===== src/rtl/bitsim_pkg.sv =====
// Shared types for the bit-sparse datapath: widths, mask/index types
// and the serializer state encoding.
package bitsim_pkg;

  localparam int MASK_W = 32;
  localparam int IDX_W  = $clog2(MASK_W);
  localparam int SEQ_W  = IDX_W + 1;

  typedef logic [MASK_W-1:0] mask_t;
  typedef logic [IDX_W-1:0]  idx_t;
  typedef logic [SEQ_W-1:0]  seq_t;

  typedef enum logic {
    SER_IDLE,
    SER_BUSY
  } ser_state_e;

endpackage


===== src/rtl/bitmask_serializer_if.sv =====
// Mask-in / beat-out handshake bundle for bitmask_serializer.
// slave: serializer side; master: producer + consumer side.
interface bitmask_serializer_if
  import bitsim_pkg::*;
();

  mask_t in_mask;
  logic  in_valid;
  logic  in_ready;
  idx_t  out_idx;
  logic  out_nz;
  logic  out_last;
  seq_t  out_seq;
  logic  out_valid;
  logic  out_ready;

  modport slave (
    input  in_mask,
    input  in_valid,
    output in_ready,
    output out_idx,
    output out_nz,
    output out_last,
    output out_seq,
    output out_valid,
    input  out_ready
  );

  modport master (
    output in_mask,
    output in_valid,
    input  in_ready,
    input  out_idx,
    input  out_nz,
    input  out_last,
    input  out_seq,
    input  out_valid,
    output out_ready
  );

endinterface


===== src/rtl/pencoder_32to5.sv =====
// 32-to-5 leading-one encoder: o_idx=0 means bit 31 set, 31 means bit 0.
// Ports: i_mask (32), o_idx (5), o_val (any bit set).
module pencoder_32to5
  import bitsim_pkg::*;
(
  input  mask_t i_mask,
  output idx_t  o_idx,
  output logic  o_val
);

  // Ascending scan: the highest set bit is written last and wins.
  always_comb begin
    o_idx = '0;
    for (int i = 0; i < MASK_W; i++) begin
      if (i_mask[i]) o_idx = idx_t'(MASK_W - 1 - i);
    end
  end

  assign o_val = |i_mask;

endmodule


===== src/rtl/bitmask_serializer.sv =====
// Serializes a 32-bit mask into one beat per set bit, MSB first.
// Ports: clk, reset (sync, active high), bus (bitmask_serializer_if.slave).
// Option: BITSER_BACK2BACK_EN lets a new mask load on the last beat.
module bitmask_serializer
  import bitsim_pkg::*;
(
  input  logic                clk,
  input  logic                reset,
  bitmask_serializer_if.slave bus
);

  ser_state_e r_state;
  ser_state_e w_state_nxt;
  mask_t      r_work;
  mask_t      w_work_nxt;
  seq_t       r_seq;
  seq_t       w_seq_nxt;

  idx_t  w_pe_idx;
  logic  w_pe_val;
  logic  w_busy;
  logic  w_last;
  logic  w_fire;
  logic  w_in_ready;
  logic  w_accept;
  mask_t w_clr;

  pencoder_32to5 u_pe (
    .i_mask (r_work),
    .o_idx  (w_pe_idx),
    .o_val  (w_pe_val)
  );

  assign w_busy = (r_state == SER_BUSY);
  // At most one bit left: this beat is the final one.
  assign w_last = ((r_work & (r_work - mask_t'(1))) == '0);
  assign w_fire = w_busy & bus.out_ready;

`ifdef BITSER_BACK2BACK_EN
  assign w_in_ready = !w_busy | (w_last & bus.out_ready);
`else
  assign w_in_ready = !w_busy;
`endif

  assign w_accept = bus.in_valid & w_in_ready;

  // Bit to drop after the current beat; nothing for an empty mask.
  always_comb begin
    w_clr = '0;
    if (w_pe_val) w_clr[MASK_W - 1 - int'(w_pe_idx)] = 1'b1;
  end

  always_comb begin
    w_state_nxt = r_state;
    w_work_nxt  = r_work;
    w_seq_nxt   = r_seq;
    unique case (r_state)
      SER_IDLE: begin
        if (w_accept) begin
          w_work_nxt  = bus.in_mask;
          w_seq_nxt   = '0;
          w_state_nxt = SER_BUSY;
        end
      end
      SER_BUSY: begin
        if (w_fire) begin
          if (w_last) begin
            w_seq_nxt = '0;
            if (w_accept) begin
              w_work_nxt  = bus.in_mask;
              w_state_nxt = SER_BUSY;
            end else begin
              w_work_nxt  = '0;
              w_state_nxt = SER_IDLE;
            end
          end else begin
            w_work_nxt = r_work & ~w_clr;
            w_seq_nxt  = r_seq + seq_t'(1);
          end
        end
      end
      default: begin
        w_state_nxt = SER_IDLE;
        w_work_nxt  = '0;
        w_seq_nxt   = '0;
      end
    endcase
  end

  always_ff @(posedge clk) begin
    if (reset) begin
      r_state <= SER_IDLE;
      r_work  <= '0;
      r_seq   <= '0;
    end else begin
      r_state <= w_state_nxt;
      r_work  <= w_work_nxt;
      r_seq   <= w_seq_nxt;
    end
  end

  assign bus.in_ready  = w_in_ready;
  assign bus.out_valid = w_busy;
  assign bus.out_idx   = w_busy ? w_pe_idx : '0;
  assign bus.out_nz    = w_busy & w_pe_val;
  assign bus.out_last  = w_busy & w_last;
  assign bus.out_seq   = r_seq;

endmodule


===== src/flat_wrapper.sv =====
// flat-port wrapper written by rule: the top's interface ports become plain ports
module bitmask_serializer_flat import bitsim_pkg::*;
  (clk, reset, bus_in_mask, bus_in_valid, bus_in_ready, bus_out_idx, bus_out_nz, bus_out_last, bus_out_seq, bus_out_valid, bus_out_ready);
  bitmask_serializer_if bus_i ();
  input  logic clk;
  input  logic reset;
  input wire logic [$bits(bus_i.in_mask)-1:0] bus_in_mask;
  input wire logic [$bits(bus_i.in_valid)-1:0] bus_in_valid;
  output wire logic [$bits(bus_i.in_ready)-1:0] bus_in_ready;
  output wire logic [$bits(bus_i.out_idx)-1:0] bus_out_idx;
  output wire logic [$bits(bus_i.out_nz)-1:0] bus_out_nz;
  output wire logic [$bits(bus_i.out_last)-1:0] bus_out_last;
  output wire logic [$bits(bus_i.out_seq)-1:0] bus_out_seq;
  output wire logic [$bits(bus_i.out_valid)-1:0] bus_out_valid;
  input wire logic [$bits(bus_i.out_ready)-1:0] bus_out_ready;
  assign bus_i.in_mask = bus_in_mask;
  assign bus_i.in_valid = bus_in_valid;
  assign bus_in_ready = bus_i.in_ready;
  assign bus_out_idx = bus_i.out_idx;
  assign bus_out_nz = bus_i.out_nz;
  assign bus_out_last = bus_i.out_last;
  assign bus_out_seq = bus_i.out_seq;
  assign bus_out_valid = bus_i.out_valid;
  assign bus_i.out_ready = bus_out_ready;
  bitmask_serializer u_core (.clk(clk), .reset(reset), .bus(bus_i));
endmodule

===== config.mk =====
export PLATFORM = asap7
export DESIGN_NAME = bitmask_serializer_flat
export DESIGN_NICKNAME = d
export VERILOG_FILES = /design/src/rtl/bitsim_pkg.sv /design/src/rtl/bitmask_serializer_if.sv /design/src/rtl/pencoder_32to5.sv /design/src/rtl/bitmask_serializer.sv /design/src/flat_wrapper.sv
export SDC_FILE = /design/constraint.sdc
export NUM_CORES = 1
export LEC_CHECK = 0
export BUFFER_PORTS_ARGS = -buffer_cell BUFx2_ASAP7_75t_R
export CAP_MARGIN = 20
export CORE_UTILIZATION = 25
export CORNER = BC
export DETAILED_ROUTE_END_ITERATION = 12
export GPL_ROUTABILITY_DRIVEN = 1
export PLACE_DENSITY = 0.5
export SKIP_CTS_REPAIR_TIMING = 1
export SLEW_MARGIN = 40
export SYNTH_ARGS = -nofsm -noshare
export SYNTH_HDL_FRONTEND = slang
export SYNTH_SLANG_ARGS = --single-unit
export TNS_END_PERCENT = 10

===== constraint.sdc =====
# times in ps, capacitances in fF
create_clock -name clk -period 505 [get_ports clk]
set_input_delay 50.5 -clock clk [delete_from_list [all_inputs] [get_ports clk]]
set_output_delay 50.5 -clock clk [all_outputs]
set_load 5 [all_outputs]

==> results of run 1 <==
[cell usage in the layout, fill, tap and decap left out, types with 14 or more instances in the layout]
cell type  instances
AND2x2            31
OA211x2           22
DFFHQNx1          39
AO21x1            45
OA21x2            48
INVx1             35
AND3x1            25
NOR2x1            21
NAND2x1           17
OR4x1             14
BUFx2             50
[area by class of cell]
| cell class | instances | area, um2 |
|---|---|---|
| clock buffers | 8 | 1.62 |
| fillers | 916 | 138 |
| inverters | 36 | 1.59 |
| multi-input cells | 317 | 33.5 |
| flip-flops and latches | 39 | 11.4 |
| well taps | 102 | 2.97 |
| repair buffers | 52 | 3.82 |
[cell families after synthesis]
group           share of synthesized area, %
simple gates                            29.9
buf+inv                                 9.13
flops                                   23.0
xor+xnor                                1.30
fa+ha+maj                              0.532
compound gates                          36.1
[power by group]
group          internal [uW]  switching [uW]
Combinational           80.9            97.9
Sequential               124            13.6
Clock                   89.5            45.9
[sequential cells by signal, summed over array words and instances, names as in the netlist]
name,flops
u_core.r_work,32
u_core.bus.out_seq,6
u_core.bus.out_valid,1
[routing by layer]
metal | vias up | GRT usage (%) | share of wire, %
M1 | 1599 | - | -
M2 | 2364 | 15.0 | 39
M3 | 237 | 13.8 | 50
M4 | 41 | 2.01 | 8.0
M5 | 0 | 1.52 | 2.5
M6 | 0 | 0 | 0
M7 | - | 0 | 0
[worst max-delay path by stage]
stage	from	depth (start not counted)	end	slack [ps]
after floorplan	u_core.bus.out_valid	6	bus_out_last	241
after global placement	u_core.r_work[2]	7	bus_out_last	222
after detailed placement	u_core.r_work[2]	7	bus_out_last	221
after CTS	u_core.r_work[21]	7	bus_out_last	169
after global routing	u_core.r_work[21]	7	bus_out_last	158
final	u_core.r_work[21]	7	bus_out_last	167
[through the flow]
stage	cell area (um2)	instances	total power (uW)	setup WS [ps]	hold WS [ps]
floorplan	49.4	425	294	241	45.2
global placement	53.2	546	320	222	48.1
detailed placement	53.2	546	320	221	48.4
CTS	54.9	554	453	169	15.0
global route	54.9	554	465	158	14.8
finish	54.9	554	452	167	15.5
[worst max-delay path, cell delays in order (launching register included)]
cell and delay (ps):
DFFHQNx1 61, AND4x1 41, AND2x2 31, AND3x4 25, AND4x2 25, OA22x2 21, AND2x4 15, BUFx2 19
==> impl_metrics.yaml, run 1 <==
final_layout:
  num_antenna_cells: 0
  drive_gt1_share_pct: 45.4
  nets: 487
  area_growth_pct: 11.1
  fin_util_pct: 28.5
timing:
  grt_setup_unrepaired: "false"
  fmax_mhz: 2960
  maxSlewHeadroom_pct: 42.5
  period_share_pct: 66.9
  worst_clock_skew_ps: 3.89
  drv_slew: 0
  fin_crit_ps: 338
  tightest_slew_ps: 184
  finalHoldViolCount: 0
  tns_ps: 0
  setup_violations: 0
setup_path:
  worstPathRequired_ps: 455
  arrival_ps: 287
  path_class: "reg2out"
  startpoint_type: "register"
  end_kind: "output pin"
  reg2reg_to: "u_core.r_work[10]"
  r2r_slack_ps: 247
  rr_startpoint: "u_core.r_work[24]"
  r2r_cells: 7
  cp_max_fo: 11
floorplanning:
  initial_core_util_pct: 25.6
  dieWidth_um: 16.1
  num_rows: 51
  coreArea_um2: 193
  die_area_um2: 258
  ioPinCount: 51
  die_y_um: 16.1
pwr:
  powerDensity_nw_per_um2: 8240
  max-vdd-ir-drop_mv: 2.35
  leakage_uw: 0.0346
grt:
  grt_usage_pct: 6.68
  grt_max_degree: 32
  grt-ovfl-total: 0
  grt_pass1_vias: 3847
  grt_pass1_wl_um: 2160
clock_network:
  cts.clk_slew.worst_paths_ps: 22
  cts_root_buf: "BUFx4"
  clkLatencyLatePin_ps: 46
  clock_sinks: 39
  numCtsBuffers: 5
  cts_htree_levels: 2
  cts_tree: "built"
  ctsLongestPathBuffers: 2
route:
  avgRoutedWirePerCell_um: 2.60
  via_count: 4241
  wl_um: 1440
  drtIter0Drc: 80
  drc_errors: 0
  m3_length_um: 720
  ant_nets: 0
  wl_m2_um: 565
  vias_per_cell: 7.66
  drt_first_pass_iters: 4
  wl_m4_um: 115
synthesis:
  yosysSeqAreaShare_pct: 23.0
  synth_fp_nets: 461
  synth_common_cells: "OA21x2 (48), AO21x1 (45), DFFHQNx1 (39)"
  syn_inst: 425
  synth_area_leaders: "DFFHQNx1 (23%), OA21x2 (9.9%), AO21x1 (8.0%)"
  ys_types: 40
  async_flop_share_pct: 0
  synth_most_common_cell: "OA21x2"
  synthFlopType: "DFFHQNx1"
  yosysWarnings: 1
  synthesis.area_um2: 49.4
  yosysTopAreaCellShare_pct: 23.0
  synth-seq-cells: 39
  yosysTopAreaCell: "DFFHQNx1"
  avgSynthCellArea_um2: 0.116
place:
  gp_congestion: 0.554
  io_buffers: 50
  hpwlAfterDp_um: 1040
run:
  drv_cap: 0
hold_path:
  holdPathEnd: "u_core.bus.out_valid"
  hold_start: "reset"
  hp-class: "in2reg"
  whs_path_depth: 2
outcome:
  outcome: "finished clean"
Note: power is estimated with default switching activity, not from simulation.
==> run 2, diff against run 1 <==
==> constraint.sdc (replaced) <==
# times in ps, capacitances in fF
create_clock -name clk -period 350 [get_ports clk]
set_input_delay 35 -clock clk [delete_from_list [all_inputs] [get_ports clk]]
set_output_delay 35 -clock clk [all_outputs]
set_load 5 [all_outputs]
==> impl_metrics.yaml, run 2 (same netlist as run 1, synthesis figures left out) <==
outcome:
  outcome: "finished clean"
final_layout:
  drive_gt1_share_pct: 45.5
  fin_cells: 555
  final_common_cell: "BUFx2"
  largest_register_ffs: 32
  num_antenna_cells: 0
  layout_common_cells: "BUFx2 (50), OA21x2 (48), AO21x1 (45), DFFHQNx1 (39), INVx1 (35)"
  largest_register: "u_core.r_work"
  area_growth_pct: 9.92
  fin_util_pct: 28.2
  nets: 488
clock_network:
  cts.clk_slew.worst_paths_ps: 18
  cts_htree_levels: 2
  ctsLongestPathBuffers: 2
  clkLatencyLatePin_ps: 44
  clock_sinks: 39
  cts_tree: "built"
  numCtsBuffers: 5
  cts_root_buf: "BUFx4"
timing:
  period_share_pct: 91.3
  fin_crit_ps: 320
  finalHoldViolCount: 0
  maxSlewHeadroom_pct: 53.5
  tightest_slew_ps: 149
  fmax_mhz: 3130
  drv_slew: 0
  setup_violations: 0
  layout_setup_ws_ps: 30.3
  holdWs_ps: 1.62
  tns_ps: 0
  grt_setup_unrepaired: "false"
  worst_clock_skew_ps: 3.32
grt:
  grt_pass1_wl_um: 2090
  grt_pass1_vias: 3882
  grt_max_degree: 45
  grt_usage_pct: 6.49
  grt-ovfl-total: 0
place:
  gp_congestion: 0.551
  dp_slack_ps: 81.7
  io_buffers: 50
  hpwlAfterDp_um: 1010
  placedCellCount: 547
route:
  avgRoutedWirePerCell_um: 2.54
  ant_nets: 0
  via_count: 4182
  drtIter0Drc: 73
  drt_first_pass_iters: 3
  drc_errors: 0
  vias_per_cell: 7.54
  wl_um: 1410
floorplanning:
  initial_core_util_pct: 25.6
  die_area_um2: 258
  dieWidth_um: 16.1
  die_y_um: 16.1
  coreArea_um2: 193
  num_rows: 51
  ioPinCount: 51
setup_path:
  slowest_delay_ps: 60
  arrival_ps: 285
  worstPathRequired_ps: 315
  r2r_slack_ps: 95
  path_class: "reg2out"
  cpMaxStageDelayCell: "DFFHQNx1"
  end_kind: "output pin"
  crit_start: "u_core.r_work[21]"
  startpoint_type: "register"
  cp_max_fo: 11
  crit_chain: "AND4x1, AND2x2, AND3x4, AND4x2, OA22x2, AND2x4, BUFx2"
  rr_startpoint: "u_core.r_work[30]"
pwr:
  p_switching_uw: 221
  max-vdd-ir-drop_mv: 2.09
  comb_power_share_pct: 44.2
  cell_internal_pwr_uw: 357
  powerDensity_nw_per_um2: 10700
  p_sw_share_pct: 38.2
  leakage_uw: 0.0340
  p_clk_share_pct: 21.3
  p_seq_share_pct: 34.5
hold_path:
  hp-class: "in2reg"
  hold_start: "reset"
run:
  drv_cap: 0
## run 2: cell types whose count changed in the layout (fill, tap and decap cells not counted)
| cell | previous run | this run |
|---|---|---|
| INVx3 | 0 | 1 |
| BUFx4f | 0 | 1 |
| BUFx3 | 2 | 3 |
| BUFx24 | 2 | 0 |
## run 2: through the flow
| stage | total power [uW] | cell area, um2 |
|---|---|---|
| CTS | 579 | 54.3 |
| global route | 596 | 54.3 |
| global placement | 460 | 53.3 |
| finish | 578 | 54.3 |
| floorplan | 424 | 49.4 |
| detailed placement | 459 | 53.3 |
## run 2: cell type report
type | instances | area, um2
fillers | 914 | 138
multi-input cells | 317 | 33.5
flip-flops and latches | 39 | 11.4
repair buffers | 53 | 3.91
well taps | 102 | 2.97
inverters | 36 | 1.59
clock buffers | 7 | 0.860
clock inverters | 1 | 0.0729
## run 2: worst paths after layout
kind	to	cells after the start
worst max-delay path	bus_out_last	7
worst min-delay path	u_core.r_work[0]	2
worst max register to register	u_core.r_work[10]	7
worst min register to register	u_core.bus.out_seq[4]	3
## run 2: critical path, delay by kind of cell (launching register included)
family	cells	cell delay [ps]
DFF	1	60
AOI/OAI and AO/OA	1	21
and+or+nand+nor	5	139
buffers and inverters	1	19
## run 2: power groups by stage
stage | Clock [uW] | Combinational [uW] | Sequential [uW]
detailed placement | 0 | 254 | 205
CTS | 125 | 255 | 199
finish | 123 | 255 | 199
global route | 130 | 266 | 200
floorplan | 0 | 227 | 197
global placement | 0 | 255 | 205
## run 2: per-layer routing
metal | global-route usage (%) | vias up | wire (um)
M7 | 0 | - | 0
M6 | 0 | 0 | 0
M5 | 2.57 | 0 | 68
M4 | 2.03 | 57 | 124
M3 | 12.7 | 264 | 660
M2 | 14.4 | 2260 | 553
M1 | - | 1601 | -
==> run 3, diff against run 2 <==
--- a/config.mk
+++ b/config.mk
@@ -16,5 +16,7 @@
 export SLEW_MARGIN = 40
 export SYNTH_ARGS = -nofsm -noshare
 export SYNTH_HDL_FRONTEND = slang
+export SYNTH_HIERARCHICAL = 1
+export SYNTH_MINIMUM_KEEP_SIZE = 0
 export SYNTH_SLANG_ARGS = --single-unit
 export TNS_END_PERCENT = 10
==> impl_metrics.yaml, run 3 <==
outcome:
  outcome: "finished clean"
route:
  drtIter0Drc: 73
  drt_first_pass_iters: 4
  wl_um: 1510
  avgRoutedWirePerCell_um: 2.41
  drc_errors: 0
  via_count: 4744
  ant_nets: 0
  vias_per_cell: 7.55
setup_path:
  arrival_ps: 307
  crit_chain: "AND3x1, AND5x2, OA211x2, OAI21x1, NOR3x1, AND5x1, AND5x1, BUFx2"
  crit_top_cell: "AND5x1"
  cp_max_fo: 8
  startpoint_type: "register"
  slowest_delay_ps: 56
  path_class: "reg2out"
  end_kind: "output pin"
  path_buf_inv: 1
  cpMaxStageDelayCell: "DFFHQNx2"
  crit_family: "simple AND/OR/NAND/NOR gates"
  worstPathRequired_ps: 315
floorplanning:
  initial_core_util_pct: 25.6
  num_rows: 53
  coreArea_um2: 208
  die_y_um: 16.6
  die_area_um2: 276
  dieWidth_um: 16.6
  ioPinCount: 51
run:
  drv_cap: 0
clock_network:
  cts_tree: "built"
  cts_root_buf: "BUFx4"
  ctsLongestPathBuffers: 2
  cts.clk_slew.worst_paths_ps: 21
  numCtsBuffers: 5
  clock_sinks: 39
  clkLatencyLatePin_ps: 44
  cts_htree_levels: 2
place:
  gp_congestion: 0.575
  placedCellCount: 614
  hpwlAfterDp_um: 1170
  io_buffers: 50
  postPlaceCellArea_um2: 58.3
synthesis:
  yosysTopAreaCellShare_pct: 21.3
  yosysWarnings: 34
  synth_fp_nets: 519
  synth_most_common_cell: "INVx1"
  synth_common_cells: "INVx1 (67), AO21x1 (41), AOI21x1 (39), DFFHQNx1 (39), OA211x2 (38)"
  yosysTopAreaCell: "DFFHQNx1"
  synthesis.area_um2: 53.3
  synth_area_leaders: "DFFHQNx1 (21%), AOI21x1 (8.5%), OA211x2 (8.3%)"
  synthFlopType: "DFFHQNx1"
  syn_inst: 483
  synth-seq-cells: 39
  async_flop_share_pct: 0
  avgSynthCellArea_um2: 0.110
  ys_types: 38
  yosysSeqAreaShare_pct: 21.3
timing:
  fin_crit_ps: 342
  finalHoldViolCount: 0
  tightest_slew_ps: 99.6
  worst_clock_skew_ps: 3.51
  holdWs_ps: 10.6
  maxSlewHeadroom_pct: 68.9
  fmax_mhz: 2920
  setup_violations: 0
  drv_slew: 0
  period_share_pct: 97.8
  grt_setup_unrepaired: "false"
final_layout:
  area_growth_pct: 13.5
  largest_register: "u_core/r_work"
  fin_cells: 628
  layout_common_cells: "INVx1 (67), BUFx2 (50), AO21x1 (41), AOI21x1 (39), OA211x2 (38)"
  fin_util_pct: 29.1
  drive_gt1_share_pct: 37.7
  largest_register_ffs: 32
  num_antenna_cells: 0
  nets: 557
  finalInstanceArea_um2: 60.5
  final_common_cell: "INVx1"
grt:
  grt_pass1_vias: 4376
  gr-usage-m4_pct: 1.28
  grt-ovfl-total: 0
  grt_pass1_wl_um: 2290
  m3_usage_pct: 13.6
  grt_usage_pct: 6.44
  busiest_layer: "M2"
  use_m2_pct: 14.9
  grt_max_degree: 36
pwr:
  leakage_uw: 0.0383
  max-vdd-ir-drop_mv: 2.85
  powerDensity_nw_per_um2: 12600
hold_path:
  hp-class: "in2reg"
[run 3: tightest hold or removal path: stages]
cell	delay [ps]
BUFx2	14
OR3x1	13
NAND2x1	6
[run 3: stage by stage]
| step | worst slack, ps | TNS, ps | total power, uW |
|---|---|---|---|
| after floorplan | 52.1 | 0 | 524 |
| after global placement | 24.6 | 0 | 567 |
| after detailed placement | 21.4 | 0 | 568 |
| after CTS | -7.88 | -7.88 | 759 |
| after global routing | 1.11 | 0 | 784 |
| final | 7.57 | 0 | 763 |
[run 3: cells by family after synthesis]
group | Yosys count | share of synthesized area [%]
adders and majority gates | 3 | 0.739
xor gates and xnor gates | 2 | 0.602
buffers and inverters | 106 | 11.1
DFF | 39 | 21.3
AOI/OAI and AO/OA | 196 | 41.3
and+or+nand+nor | 137 | 24.9
[run 3: path summary, 6_finish.rpt]
check / startpoint / end / slack (ps) / depth (start not counted)
hold / removal: reset / u_core/bus.out_seq[1] / 11 / 3
hold reg to reg: u_core/bus.out_seq[1] / u_core/bus.out_seq[1] / 53 / 2
setup reg to reg: u_core/r_work[2] / u_core/r_work[11] / 21 / 14
setup / recovery: u_core/r_work[8] / bus_out_last / 8 / 8
[run 3: layout make-up]
cell class	count	area [um2]
Sequential cell	39	11.5
Multi-Input combinational cell	338	36.1
Clock buffer	8	1.62
Timing Repair Buffer	69	5.31
Tap cell	106	3.09
Fill cell	1014	147
Inverter	68	2.99
[run 3: where the power goes]
group	total (uW)	switching (uW)	internal (uW)
Sequential	207	21.5	185
Clock	195	66.2	129
Combinational	361	207	154
Total	763	295	468
[run 3: routing by layer]
layer | up-vias | wire length, um
M2 | 2651 | 632
M3 | 221 | 760
M7 | - | 0
M5 | 0 | 31
M4 | 38 | 88
M6 | 0 | 0
M1 | 1834 | -
